===== config.mk =====
export PLATFORM = ihp-sg13g2
export DESIGN_NAME = mem_port_arbiter
export DESIGN_NICKNAME = d
export VERILOG_FILES = /design/src/rtl/mem_arb_pkg.sv /design/src/rtl/arb_timeout_ctr.sv /design/src/rtl/mem_port_arbiter.sv
export SDC_FILE = /design/constraint.sdc
export NUM_CORES = 1
export LEC_CHECK = 0
export BUFFER_PORTS_ARGS = -buffer_cell sg13g2_buf_2
export CAP_MARGIN = 40
export CORE_MARGIN = 35
export CORE_UTILIZATION = 40
export CTS_CLUSTER_DIAMETER = 100
export CTS_CLUSTER_SIZE = 8
export DETAILED_ROUTE_END_ITERATION = 10
export PLACE_DENSITY = 0.66
export SETUP_SLACK_MARGIN = 0.02
export SYNTH_ARGS = -nofsm -noshare
export SYNTH_HDL_FRONTEND = slang
export SYNTH_HIERARCHICAL = 1
export SYNTH_SLANG_ARGS = --single-unit
export TNS_END_PERCENT = 50

===== constraint.sdc =====
create_clock -name clk -period 1.6 [get_ports clk]
set_input_delay 0.32 -clock clk [delete_from_list [all_inputs] [get_ports clk]]
set_output_delay 0.32 -clock clk [all_outputs]
set_load 0.02 [all_outputs]

===== src/rtl/mem_arb_pkg.sv =====
// Shared types and constants for the unified-memory port arbiter.
package mem_arb_pkg;

  typedef enum logic [1:0] {
    StIdle  = 2'd0,
    StBusyI = 2'd1,
    StBusyD = 2'd2,
    StDone  = 2'd3
  } arb_state_e;

  typedef enum logic {
    ReqI = 1'b0,
    ReqD = 1'b1
  } req_id_e;

  localparam logic [31:0] ErrDataDefault = 32'hDEAD_BEEF;

endpackage


===== src/rtl/arb_timeout_ctr.sv =====
// Saturating watchdog counter: cleared on a new transaction, advanced while one is outstanding.
module arb_timeout_ctr #(
  parameter int unsigned Timeout = 64
) (
  input  logic clk_i,
  input  logic rst_i,
  input  logic clr_i,
  input  logic en_i,
  output logic expired_o
);

  localparam int unsigned CntW = (Timeout > 1) ? $clog2(Timeout) : 1;
  localparam logic [CntW-1:0] CntMax = CntW'(Timeout - 1);

  logic [CntW-1:0] cnt_q, cnt_d;

  assign expired_o = (cnt_q == CntMax);

  always_comb begin
    cnt_d = cnt_q;
    if (clr_i) begin
      cnt_d = '0;
    end else if (en_i && !expired_o) begin
      cnt_d = cnt_q + CntW'(1);
    end
  end

  always_ff @(posedge clk_i) begin
    if (rst_i) begin
      cnt_q <= '0;
    end else begin
      cnt_q <= cnt_d;
    end
  end

endmodule


===== src/rtl/mem_port_arbiter.sv =====
// Arbitrates instruction fetch and data accesses onto one variable-latency memory port.
module mem_port_arbiter
  import mem_arb_pkg::*;
#(
  parameter int unsigned   AW         = 32,
  parameter int unsigned   DW         = 32,
  parameter int unsigned   MAX_STREAK = 4,
  parameter int unsigned   TIMEOUT    = 64,
  parameter logic [DW-1:0] ERR_DATA   = DW'(ErrDataDefault)
) (
  input  logic          clk,
  input  logic          rst,
  input  logic          if_req,
  input  logic [AW-1:0] if_addr,
  output logic [DW-1:0] if_rdata,
  output logic          if_valid,
  output logic          if_stall,
  input  logic          dm_req,
  input  logic          dm_we,
  input  logic [AW-1:0] dm_addr,
  input  logic [DW-1:0] dm_wdata,
  output logic [DW-1:0] dm_rdata,
  output logic          dm_valid,
  output logic          dm_stall,
  output logic          m_req,
  output logic          m_we,
  output logic [AW-1:0] m_addr,
  output logic [DW-1:0] m_wdata,
  input  logic [DW-1:0] m_rdata,
  input  logic          m_ready,
  output logic          err_timeout
);

  localparam int unsigned StreakW = $clog2(MAX_STREAK + 1);
  localparam logic [StreakW-1:0] StreakMax = StreakW'(MAX_STREAK);

  arb_state_e       state_q, state_d;
  logic             m_req_q, m_req_d, m_we_q, m_we_d;
  logic [AW-1:0]    m_addr_q, m_addr_d;
  logic [DW-1:0]    m_wdata_q, m_wdata_d;
  logic [DW-1:0]    if_rdata_q, if_rdata_d, dm_rdata_q, dm_rdata_d, rdata_sel;
  logic             if_valid_q, if_valid_d, dm_valid_q, dm_valid_d;
  logic             err_q, err_d;
  logic [StreakW-1:0] streak_q, streak_d;
  logic             grant_d, grant_i;
  logic             ctr_clr, ctr_en, ctr_expired;
  req_id_e          busy_id;

  arb_timeout_ctr #(
    .Timeout(TIMEOUT)
  ) u_timeout (
    .clk_i    (clk),
    .rst_i    (rst),
    .clr_i    (ctr_clr),
    .en_i     (ctr_en),
    .expired_o(ctr_expired)
  );

  assign busy_id = (state_q == StBusyD) ? ReqD : ReqI;

  always_comb begin
    state_d    = state_q;
    m_req_d    = m_req_q;
    m_we_d     = m_we_q;
    m_addr_d   = m_addr_q;
    m_wdata_d  = m_wdata_q;
    if_rdata_d = if_rdata_q;
    dm_rdata_d = dm_rdata_q;
    if_valid_d = 1'b0;
    dm_valid_d = 1'b0;
    err_d      = err_q;
    grant_d    = 1'b0;
    grant_i    = 1'b0;
    ctr_clr    = 1'b0;
    ctr_en     = 1'b0;
    rdata_sel  = m_rdata;

    unique case (state_q)
      StIdle: begin
        // Data belongs to the older instruction, unless fetch has waited out a full streak.
        if (dm_req && !(if_req && streak_q == StreakMax)) begin
          grant_d   = 1'b1;
          state_d   = StBusyD;
          m_req_d   = 1'b1;
          m_we_d    = dm_we;
          m_addr_d  = dm_addr;
          m_wdata_d = dm_wdata;
          ctr_clr   = 1'b1;
        end else if (if_req) begin
          grant_i   = 1'b1;
          state_d   = StBusyI;
          m_req_d   = 1'b1;
          m_we_d    = 1'b0;
          m_addr_d  = if_addr;
          m_wdata_d = '0;
          ctr_clr   = 1'b1;
        end
      end
      StBusyI, StBusyD: begin
        ctr_en = 1'b1;
        if (m_ready || ctr_expired) begin
          m_req_d   = 1'b0;
          state_d   = StDone;
          rdata_sel = m_ready ? m_rdata : ERR_DATA;
          if (!m_ready) err_d = 1'b1;
          if (busy_id == ReqI) begin
            if_valid_d = 1'b1;
            if_rdata_d = rdata_sel;
          end else begin
            dm_valid_d = 1'b1;
            if (!m_we_q || !m_ready) dm_rdata_d = rdata_sel;
          end
        end
      end
      StDone:  state_d = StIdle;
      default: state_d = StIdle;
    endcase

    streak_d = streak_q;
    if (!if_req || grant_i) begin
      streak_d = '0;
    end else if (grant_d && streak_q != StreakMax) begin
      streak_d = streak_q + StreakW'(1);
    end
  end

  always_ff @(posedge clk) begin
    if (rst) begin
      state_q    <= StIdle;
      m_req_q    <= 1'b0;
      m_we_q     <= 1'b0;
      m_addr_q   <= '0;
      m_wdata_q  <= '0;
      if_rdata_q <= '0;
      dm_rdata_q <= '0;
      if_valid_q <= 1'b0;
      dm_valid_q <= 1'b0;
      err_q      <= 1'b0;
      streak_q   <= '0;
    end else begin
      state_q    <= state_d;
      m_req_q    <= m_req_d;
      m_we_q     <= m_we_d;
      m_addr_q   <= m_addr_d;
      m_wdata_q  <= m_wdata_d;
      if_rdata_q <= if_rdata_d;
      dm_rdata_q <= dm_rdata_d;
      if_valid_q <= if_valid_d;
      dm_valid_q <= dm_valid_d;
      err_q      <= err_d;
      streak_q   <= streak_d;
    end
  end

  assign m_req       = m_req_q;
  assign m_we        = m_we_q;
  assign m_addr      = m_addr_q;
  assign m_wdata     = m_wdata_q;
  assign if_rdata    = if_rdata_q;
  assign dm_rdata    = dm_rdata_q;
  assign if_valid    = if_valid_q;
  assign dm_valid    = dm_valid_q;
  assign err_timeout = err_q;
  assign if_stall    = if_req & ~if_valid_q;
  assign dm_stall    = dm_req & ~dm_valid_q;

endmodule


# Word level (Yosys, flattened, before mapping)
# Cells that the tools add are included.
[classes]
n_bitwise = 8
n_mux = 26
addsub = 2
reduce_logical = 25
n_eq_ne = 8
[op_table]
columns = ["op", "n"]
rows = [
  ["32-bit 2-to-1 mux", 5],
  ["1-bit 2-to-1 mux", 16],
  ["3-bit AND reduction", 3],
  ["6-bit by 1-bit adder with 6-bit output (second input constant)", 1],
  ["6-bit equality test (second input constant)", 1],
  ["2-bit 2-to-1 mux", 3],
  ["3-bit inequality test (second input constant)", 2],
  ["1-bit inverter", 6],
  ["2-bit case mux with 3 select lines", 1],
  ["2-bit OR reduction", 3],
  ["1-bit zero test", 5],
  ["2-bit equality test (second input constant)", 2],
  ["1-bit logical AND", 4],
  ["2-bit AND reduction", 2],
  ["4-bit AND reduction", 1],
  ["2-bit nonzero test", 2],
  ["3-bit by 1-bit adder with 3-bit output (second input constant)", 1],
  ["3-bit equality test (second input constant)", 1],
  ["1-bit logical OR", 3],
  ["3-bit OR reduction", 1],
  ["1-bit AND", 2],
  ["2-bit by 1-bit equality test with 1-bit output (second input constant)", 1],
  ["2-bit zero test", 1],
  ["2-bit inequality test (second input constant)", 1],
  ["1-bit case mux with 2 select lines", 1],
]
[totals]
inputBits = 134
out_inout_bits = 135
regBits = 144

# Logic depth before layout (Yosys ltp)
# Gate-level depths: netlist (run 1).
[depth]
word_depth = 8
mapped_depth = 10
mapped_depth_nobuf = 7

# Modules after synthesis
# Netlist (run 1), hierarchy kept.
[by_module_without_submodules]
columns = ["module", "instances", "cells_each", "area_per_inst_um2", "seq_area_each_um2"]
rows = [
  ["mem_port_arbiter", 1, 661, 12250.2, 6760.5],
  ["arb_timeout_ctr", 1, 33, 551.6, 293.9],
]

# Worst setup path before layout (run 1)
# No wires, ideal clock.
[synth_path]
kind = "input-to-reg"
start = "in if_req"
end = "reg u_timeout.cnt_q[5]"
n_path_buf = 3
t_arrival_ps = 1073
stages = 9
slack_ps = 408
cell_sequence = "nor2_1 > nand2b_2 > buf_8 > inv_16 > buf_16 > buf_16 > nor2_1 > nand4_1 > nand2_1"
[synth_between]
elab_chain_len = 6
[synth_rtl]
columns = ["item", "line", "rtl"]
rows = [
  ["from (decl)", "mem_port_arbiter.sv:13", "input logic if_req,"],
  ["1-bit logical AND", "mem_port_arbiter.sv:81", "if (dm_req && !(if_req && streak_q == StreakMax)) begin"],
  ["1-bit zero test", "mem_port_arbiter.sv:81", ""],
  ["1-bit logical AND", "mem_port_arbiter.sv:81", ""],
  ["1-bit 2-to-1 mux *", "mem_port_arbiter.sv:81", ""],
  ["1-bit 2-to-1 mux *", "mem_port_arbiter.sv:78", "unique case (state_q)"],
  ["via ctr_clr", "mem_port_arbiter.sv:46", "logic ctr_clr, ctr_en, ctr_expired;"],
  ["2-bit OR reduction (no line) *", "-", ""],
  ["to (signal assigned)", "arb_timeout_ctr.sv:32", "cnt_q <= cnt_d;"],
  ["to (decl)", "arb_timeout_ctr.sv:15", "logic [CntW-1:0] cnt_q, cnt_d;"],
]
# Mark *: on every way through the listed nets, which the timed path passes. The rest lies on a longest branch.
# A chain may end at the register's enable or synchronous reset.

# Worst setup path in the final report (run 1)
[layout_path]
start = "reg state_q[1]"
end = "reg m_addr_q[9] (netlist: m_addr[9])"
[layout_between]
elab_chain_len = 2
[layout_rtl]
columns = ["item", "line", "rtl"]
rows = [
  ["from (decl)", "mem_port_arbiter.sv:37", "arb_state_e state_q, state_d;"],
  ["from (signal assigned)", "mem_port_arbiter.sv:129", "state_q <= StIdle;"],
  ["from (signal assigned)", "mem_port_arbiter.sv:141", "state_q <= state_d;"],
  ["2-bit zero test", "mem_port_arbiter.sv:78", ""],
  ["2-bit AND reduction (no line)", "-", ""],
  ["to (signal assigned)", "mem_port_arbiter.sv:144", "m_addr_q <= m_addr_d;"],
  ["to (decl)", "mem_port_arbiter.sv:39", "logic [AW-1:0] m_addr_q, m_addr_d;"],
]
# Every way passes these cells.

==> results of run 1 <==
-- tightest hold or removal path: stages --
cell     delay [ps]
buf_2            60
nand3_1          30
a21oi_1          50
-- how the worst min path moves through the flow --
stage                        from            endpoint  slack [ps]  depth (start not counted)
2_1_floorplan  u_timeout/cnt_q[2]  u_timeout/cnt_q[2]         280                          2
3_3_place_gp          err_timeout         err_timeout         280                          2
3_5_place_dp          err_timeout         err_timeout         280                          2
4_1_cts              dm_wdata[18]         m_wdata[18]          80                          3
5_1_grt              dm_wdata[17]         m_wdata[17]          90                          3
6_report              dm_wdata[0]          m_wdata[0]         130                          3
-- Yosys cell counts (all sizes together) --
library cell	instances	area, um2
nor4	35	697
nand3	36	327
buf	60	1030
inv	6	61.7
o21ai	7	63.5
and4	2	30.8
a221oi	1	14.5
nand4	2	21.8
xor2	1	14.5
nor2	155	1240
or2	3	27.2
nor3	115	1070
nand2	42	316
and2	5	45.4
a21oi	45	425
dfrbpq	144	7050
nand2b	8	83.5
a22oi	16	174
tiehi	2	14.5
nor2b	8	87.1
a21o	1	12.7
-- kinds of logic after synthesis --
| kind of cell | count (synthesis) |
|---|---|
| other | 2 |
| AND/OR/NAND/NOR | 411 |
| AO/OA/AOI/OAI | 70 |
| XOR/XNOR | 1 |
| flip-flops | 144 |
| buffers and inverters | 66 |
-- power by group through the flow --
stage | Sequential (uW) | Clock, uW | Combinational [uW]
after global placement | 5400 | 0 | 1320
final | 5370 | 4290 | 1330
after CTS | 5370 | 4370 | 1340
after detailed placement | 5410 | 0 | 1340
after floorplan | 5540 | 0 | 807
after global routing | 5390 | 4560 | 1460
-- final cells by class --
type / instances / area share (%)
Multi-Input combinational cell: 482 / 26.5
Clock inverter: 16 / 0.497
Inverter: 6 / 0.352
Clock buffer: 49 / 8.58
Sequential cell: 144 / 40.3
Timing Repair Buffer: 359 / 17.8
Tie cell: 144 / 5.96
-- through the flow --
stage | power, uW | std cells
floorplan | 6350 | 836
global placement | 6720 | 1134
detailed placement | 6750 | 1135
CTS | 11100 | 1200
global route | 11400 | 1200
finish | 11000 | 1200
-- layer usage --
metal | global-route usage, % | up-vias
Metal1 | - | 3359
Metal2 | 18.7 | 2838
Metal3 | 12.0 | 95
Metal4 | 0 | 0
Metal5 | 0 | -
-- state kept, by name (all words and copies together) (netlist names), 2 cells and up --
signal / flops
dm_rdata: 32
if_rdata: 32
m_addr: 32
m_wdata: 32
state_q: 2
streak_q: 3
u_timeout/cnt_q: 6
-- cells in the final DEF, fill, tap and decap left out, types with 2 or more instances in the layout --
cell      instances
buf_2           277
dfrbpq_1        144
tiehi           144
nor2_1          123
nor3_1          112
buf_1            81
a21oi_1          42
nand2_1          39
nand3_1          36
buf_8            34
nor2_2           32
nor4_2           29
inv_1            21
a22oi_1          16
buf_16           16
o21ai_1           7
nand2b_1          6
nor4_1            6
and2_1            5
nor2b_2           4
nor2b_1           4
a21oi_2           3
nand2_2           3
or2_1             3
nor3_2            3
nand2b_2          2
nand4_1           2
==> metrics.md, run 1 <==
| Metric | Value |
|---|---|
| DR WL/cell | 30.0 um |
| Sequential fraction of design power | 48.9% |
| Unique masters post-synth | 34 |
| Post-synthesis simple-gate area fraction | 30.8% |
| Global-route wire length before repair | 51200 um |
| PostCTS Resize Cnt | 0 |
| Clk pin slew, worst setup/hold paths | 30 ps |
| Data required, critical path | 1830 ps |
| Worst reg-to-reg setup slack | 160 ps |
| Internal | 8750 uW |
| CP max stage cell | dfrbpq_1 |
| CP most frequent cell | buf_1 |
| Max incr delay on CP | 240 ps |
| Mapped cell area | 12800 um2 |
| Compound-Gate Fraction of Synth Area | 5.38% |
| DRC Markers | 0 |
| Vias in the first global route | 6591 |
| H-tree depth | 5 |
| Core area | 31000 um2 |
| Metal2 wire length | 19500 um |
| FF/Latch Area | 7050 um2 |
| Post-route antenna net violation count | 0 |
| Unrepaired setup endpoints after global routing | false |
| Crit path launch type | flip-flop |
| Relative slew margins | 79.6% |
| CTS tree | built |
| Die span in x | 249 um |
| XOR/XNOR Fraction of Synth Area | 0.113% |
| Tmin final | 1440 ps |
| R2R Path End | m_addr[9] |
| Max Cap Viol | 0 |
| Comb power frac | 12.1% |
| Setup-failing EPs final | 0 |
| Main combinational cell family by area after synthesis | simple AND/OR/NAND/NOR gates |
| TritonRoute pass-1 iters | 4 |
| Warnings from Yosys | 4 |
| Post-CTS Setup Repair Bufs | 0 |
| Worst-skew pair later-pin latency | 370 ps |
| Setup crit end | m_addr[9] |
| Post-layout util | 56.4% |
| Placed Area | 15900 um2 |
| Iteration-0 DRC Markers | 343 |
| HPWL Detailed | 29800 um |
| Nets | 1320 |
| Number of antenna diodes | 0 |
| Reg2Reg Depth | 7 |
| Die height | 249 um |
| Vias per cell | 5.24 |
| Gr ovfl total | 0 |
| Starting Density | 41.2% |
| Crit path DAT | 1670 ps |
| Crit-path max FO | 8 |
| CP Depth | 7 |
| Die area | 62000 um2 |
| Post-Place Worst Slack | 61.1 ps |
| Reg-to-Reg Start | state_q[1] |
| Root Buffer Master | buf_8 |
| Num CTS Buffers | 49 |
| Setup TNS | 0 ps |
| Post-CTS Hold Fix Bufs | 0 |
| I/O pin total | 269 |
| Pwr Density | 627 nW/um2 |
| Crit path from | state_q[1] |
| Leakage | 0.938 uW |
| Fmax | 696 MHz |
| Failing checks | max-fanout violations |
| Worst vdd ir | 0.0110 V |
| Largest net degree at the start of global routing | 17 |
| Area of the multi-input gates | 4640 um2 |
| Antenna violations before repair | 0 |
| Routed wire length | 35900 um |
| # port buffers | 268 |
| Clock sinks | 144 |
| Top Layer Used | Metal4 |
| Max-fanout violation count | 1 |
| Metal4 routed WL | 486 um |
| Row cnt | 46 |
| Layout cell share with drive strength beyond 1 | 33.8% |
| CP bufs+invs | 3 |
| Final WS setup | 162 ps |
| DR WL Metal3 | 15900 um |
| Measured slew at the worst slew-check pin | 512 ps |
| Sw Ratio | 20.4% |
| Period utilisation layout | 89.9% |
| Register area share after synthesis | 55.1% |
| Post-synthesis mux area share | 0% |
| Critical path's top delay family | simple AND/OR/NAND/NOR gates |
| GRT Util Overall | 7.52% |
| Via count | 6292 |
| Synth-to-Final Area Change | 36.9% |
| P_sw | 2240 uW |
| Tap cells | 0 |
| Routability congestion estimate | 0.584 |
| Cells after Synth | 694 |
| CP cell instances | nor2_2 -> nand2b_2 -> buf_1 -> buf_1 -> buf_1 -> nor3_1 -> nor4_2 |
| Kind of critical path | reg2reg |
| Final non-filler cell area | 17500 um2 |
| Clock buffer depth | 3 |
| Skew final | 6.59 ps |
| Hold WC Path Type | in2reg |
| Register bit total from synthesis | 144 |
| Nature of the critical path endpoint | flip-flop |
| Fillers | 1773 |
| Clock share of power | 39.1% |
| Slew Limit Fails | 0 |
| Worst hold slack | 129 ps |
| Syn_area_per_cell | 18.4 um2 |
| Outcome | finished, violations left |
| Number of hold violations in the final report | 0 |
Power figures use the tool's default switching activity.
==> run 2, diff against run 1 <==
Settings changed: ABC_AREA from default to 1, PLACE_DENSITY 0.66 to 0.67.
==> metrics.md, run 2 <==
| Metric | Value |
|---|---|
| Tmin final | 1340 ps |
| Most used flip-flop cell after synthesis | dfrbpq_1 |
| Most common cell after layout, fill and taps aside | buf_2 |
| DRC Markers | 0 |
| Antenna violations before repair | 0 |
| Die area | 60900 um2 |
| Reg-to-Reg Start | u_timeout/cnt_q[0] |
| Measured slew at the worst slew-check pin | 282 ps |
| Tap cells | 0 |
| FF/Latch Area | 7050 um2 |
| Largest net degree at the start of global routing | 17 |
| TritonRoute pass-1 iters | 4 |
| Vias in the first global route | 6734 |
| Warnings from Yosys | 4 |
| Vias per cell | 5.03 |
| Fmax | 745 MHz |
| Clk pin slew, worst setup/hold paths | 20 ps |
| Post-CTS Setup Repair Bufs | 0 |
| Leakage | 0.918 uW |
| Clock sinks | 144 |
| Final non-filler cell area | 17600 um2 |
| CP cell instances | nand2_2 -> nor3_2 -> nand3_1 -> inv_1 -> nor2_2 -> nor2_1 -> inv_2 -> buf_1 -> buf_1 -> a21oi_1 |
| GRT Util Overall | 7.63% |
| Root Buffer Master | buf_8 |
| Hold WC Path Type | in2reg |
| Die height | 247 um |
| Number of hold violations in the final report | 0 |
| HPWL Detailed | 29700 um |
| I/O pin total | 269 |
| Via count | 6359 |
| Crit path launch type | flip-flop |
| Crit path from | u_timeout/cnt_q[0] |
| Worst-skew pair later-pin latency | 370 ps |
| Outcome | finished, violations left |
| Top post-synthesis cells by area | dfrbpq_1 56%, a21oi_1 10%, o21ai_1 8.6% |
| Unique masters post-synth | 28 |
| Post-layout util | 57.3% |
| Top cells by count, synth | 144 x dfrbpq_1, 143 x a21oi_1, 118 x o21ai_1 |
| Unrepaired setup endpoints after global routing | false |
| H-tree depth | 5 |
| Number of antenna diodes | 0 |
| Skew final | 3.37 ps |
| Relative slew margins | 88.8% |
| Clock buffer depth | 3 |
| Layout cell share with drive strength beyond 1 | 29.9% |
| Hold_sp | rst |
| Routability congestion estimate | 0.609 |
| Cell with the most instances after synthesis | dfrbpq_1 |
| Area of the multi-input gates | 4350 um2 |
| CTS tree | built |
| Num CTS Buffers | 49 |
| Top cell type by total area after synthesis | dfrbpq_1 |
| Placed Area | 16000 um2 |
| Crit-path max FO | 7 |
| Post-synth top area share | 56.4% |
| Nature of the critical path endpoint | flip-flop |
| Starting Density | 40.7% |
| Crit path DAT | 1590 ps |
| Cells after Synth | 750 |
| # port buffers | 268 |
| Data required, critical path | 1840 ps |
| Slew Limit Fails | 0 |
| Iteration-0 DRC Markers | 315 |
| Kind of critical path | reg2reg |
| Setup TNS | 0 ps |
| Worst vdd ir | 0.00861 V |
| Post-CTS Hold Fix Bufs | 0 |
| Period utilisation layout | 83.9% |
| CP most frequent cell | buf_1 |
| Pwr Density | 679 nW/um2 |
| Post-route antenna net violation count | 0 |
| Most frequent cells in the layout | 274 x buf_2, 144 x dfrbpq_1, 144 x tiehi |
| Gr ovfl total | 0 |
| Core area | 30700 um2 |
| CP max stage cell | dfrbpq_1 |
| PostCTS Resize Cnt | 0 |
| Max-fanout violation count | 1 |
| DR WL/cell | 28.5 um |
| Register area share after synthesis | 56.4% |
| Row cnt | 46 |
| Max incr delay on CP | 230 ps |
| Setup-failing EPs final | 0 |
| Max Cap Viol | 0 |
| Nets | 1383 |
| Die span in x | 247 um |
| Routed wire length | 36000 um |
| Register bit total from synthesis | 144 |
| Synth-to-Final Area Change | 40.7% |
| Global-route wire length before repair | 51500 um |
| Syn_area_per_cell | 16.7 um2 |
| Mapped cell area | 12500 um2 |
| Failing checks | max-fanout violations |
| Fillers | 1760 |
## run 2: changes by cell type in the layout (fill, tap and decap cells not counted), sizes merged, moves of 26 or more
cell	change
nand2	+61
nor4	-34
nor3	-113
a21oi	+128
inv	+60
nand3	-26
o21ai	+111
nor2	-127
## run 2: final cells by class
class                           count  area share [%]
Multi-Input combinational cell    479            24.7
Tie cell                          144            5.94
Inverter                           66            2.22
Clock buffer                       49            8.55
Sequential cell                   144            40.1
Timing Repair Buffer              365            18.0
Clock inverter                     16           0.495
## run 2: critical path: cells and delay by family, from the launching register on
| kind | cells | cell delay, ps |
|---|---|---|
| flip-flops | 1 | 230 |
| buffers and inverters | 4 | 440 |
| AND/OR/NAND/NOR | 5 | 470 |
| AO/OA/AOI/OAI | 1 | 100 |
## run 2: power by group
part	switching, uW	internal [uW]
registers	178	5560
logic	1230	677
clock network	1310	2990
total	2720	9220
## run 2: worst paths after layout
kind / endpoint / slack, ps / cells past startpoint
setup / recovery: if_rdata[18] / 260 / 10
hold / removal: err_timeout / 120 / 2
setup reg to reg: if_rdata[18] / 260 / 10
hold reg to reg: if_rdata[1] / 280 / 2
## run 2: through the flow
stage / total power [uW] / hold WS, ps / worst slack [ps] / std cells
after floorplan: 6870 / 283 / 388 / 892
after global placement: 7660 / 275 / 297 / 1197
after detailed placement: 7700 / 278 / 258 / 1198
after CTS: 12000 / 98.6 / 251 / 1263
after global routing: 12400 / 94.5 / 115 / 1263
final: 11900 / 121 / 257 / 1263
## run 2: logic make-up (layout without fill, tap and decap cells)
logic type / Yosys count / in the layout / synth area share [%]
DFF: 144 / 144 / 56.4
buffers and inverters: 125 / 496 / 8.69
AOI/OAI and AO/OA: 291 / 291 / 22.4
other: 2 / 144 / 0.116
and+or+nand+nor: 185 / 185 / 12.0
xor gates and xnor gates: 3 / 3 / 0.348
## run 2: routing by layer
layer	vias up	global-route usage (%)	wire length (um)
Metal4	0	0	313
Metal5	-	0	0
Metal3	57	13.8	18200
Metal2	2836	16.9	17500
Metal1	3466	-	-
==> run 3, diff against run 2 <==
Settings changed: PLACE_DENSITY 0.67 to 0.69.
Clock period 1.6 ns to 1.2 ns, I/O delays scaled along.
==> metrics.md, run 3 (synthesis results as in run 2) <==
| Metric | Value |
|---|---|
| Outcome | finished, violations left |
| Failing checks | max-fanout violations |
| Unrepaired setup endpoints after global routing | true |
| Crit-path max FO | 8 |
| Die span in x | 247 um |
| Leakage | 0.914 uW |
| DRC Markers | 0 |
| Global-route wire length before repair | 51100 um |
| Kind of critical path | reg2reg |
| Antenna violations before repair | 0 |
| Data required, critical path | 1430 ps |
| Nets | 1394 |
| Hold WC Path Type | in2reg |
| Iteration-0 DRC Markers | 253 |
| Busiest grt layer | Metal2 |
| Root Buffer Master | buf_8 |
| Final non-filler cell area | 18000 um2 |
| Crit path DAT | 1420 ps |
| Layout Cells excl Fill | 1274 |
| DR WL Metal3 | 18200 um |
| Metal4 routed WL | 682 um |
| Tot Pwr | 16100 uW |
| Crit path from | u_timeout/cnt_q[1] |
| CTS tree | built |
| Cells after DPL | 1198 |
| Clock buffer depth | 3 |
| Max-fanout violation count | 1 |
| Clk pin slew, worst setup/hold paths | 30 ps |
| Row cnt | 46 |
| Fillers | 1694 |
| I/O pin total | 269 |
| GRT Util Overall | 7.57% |
| FF/Latch Area | 7060 um2 |
| Core area | 30700 um2 |
| Fmax | 840 MHz |
| Most common cell after layout, fill and taps aside | buf_2 |
| # port buffers | 268 |
| Tap cells | 0 |
| H-tree depth | 5 |
| Via count | 6470 |
| Metal2 wire length | 17000 um |
| Metal3 GRT Util | 14.0% |
| Period utilisation layout | 99.2% |
| Max Cap Viol | 0 |
| Sequential fraction of design power | 47.6% |
| Routed wire length | 35900 um |
| HPWL Detailed | 29800 um |
| Most frequent cells in the layout | 288 x buf_2, 144 x tiehi, 141 x a21oi_1, 141 x dfrbpq_1, 118 x o21ai_1 |
| Layout cell share with drive strength beyond 1 | 32.7% |
| Slew Limit Fails | 0 |
| DR WL/cell | 28.2 um |
| Vias in the first global route | 6842 |
| TritonRoute pass-1 iters | 6 |
| Clock share of power | 35.7% |
| Hold_sp | dm_wdata[29] |
| Synth-to-Final Area Change | 44.0% |
| Gr ovfl total | 0 |
| Clock sinks | 144 |
| Worst-skew pair later-pin latency | 370 ps |
| Pwr Density | 892 nW/um2 |
| Worst vdd ir | 0.0158 V |
| Nature of the critical path endpoint | flip-flop |
| Die height | 247 um |
| Die area | 60900 um2 |
| Measured slew at the worst slew-check pin | 234 ps |
| Comb power frac | 16.7% |
| Routability congestion estimate | 0.609 |
| Tmin final | 1190 ps |
| Relative slew margins | 90.7% |
| Crit path launch type | flip-flop |
| Setup-failing EPs final | 0 |
| Placed Area | 16200 um2 |
| Grt Metal2 use | 16.4% |
| Number of hold violations in the final report | 0 |
| Skew final | 10.5 ps |
| Internal | 12400 uW |
| Metal4 usage | 0.0695% |
| Largest net degree at the start of global routing | 17 |
| Post-route antenna net violation count | 0 |
| Num CTS Buffers | 49 |
| Vias per cell | 5.08 |
| Number of antenna diodes | 0 |
| Area of the multi-input gates | 4370 um2 |
| Starting Density | 40.7% |
| Reg-to-Reg Start | u_timeout/cnt_q[1] |
| Sw Ratio | 22.7% |
| P_sw | 3650 uW |
==> run 3: cell type report <==
type	instances	share of cell area, %
flip-flops and latches	144	39.2
multi-input cells	479	24.2
repair buffers	376	19.7
clock buffers	49	8.35
tie cells	144	5.80
inverters	66	2.21
clock inverters	16	0.483
==> run 3: path summary, 6_finish.rpt <==
path / to / slack, ps / cells past startpoint
hold reg to reg: if_rdata[0] / 280 / 2
setup reg to reg: if_rdata[6] / 10 / 9
hold / removal: m_wdata[29] / 40 / 3
setup / recovery: if_rdata[6] / 10 / 9
==> run 3: what timing repair did <==
item	CTS	global route
endpoints found under the hold margin	0	1
setup buffers	0	10
resized for setup	2	24
hold buffers	0	1
setup endpoints to repair	5	118
pin swaps	0	18
==> run 3: per-stage QoR <==
step	TNS [ps]	util, %	worst slack, ps	hold slack (ps)
5_1_grt	-3030	58.6	-95.0	15.1
3_5_place_dp	-114	52.6	-17.0	277
2_1_floorplan	0	-	22.6	283
3_3_place_gp	-16.9	52.6	-10.4	275
4_1_cts	0	57.8	24.2	5.25
6_report	0	58.6	9.56	43.0
==> run 3: power by group through the flow <==
stage | Sequential [uW] | Clock [uW] | Combinational, uW
2_1_floorplan | 8020 | 0 | 1150
3_3_place_gp | 7680 | 0 | 2590
3_5_place_dp | 7700 | 0 | 2600
4_1_cts | 7650 | 5820 | 2610
5_1_grt | 7700 | 6080 | 2930
6_report | 7650 | 5740 | 2680
==> run 3: per-layer routing <==
layer | part of all wire, % | vias to the layer above
Metal1 | - | 3499
Metal2 | 47 | 2870
Metal3 | 51 | 101
Metal4 | 1.9 | 0
Metal5 | 0 | -
==> run 3: critical path: stages (launching register included) <==
cell and delay (ps):
dfrbpq_2 200, nand2_2 70, nor3_2 110, nand3_1 120, inv_1 70, nor2_2 60, nor2_1 120, inv_4 80
buf_4 110, a21oi_1 110
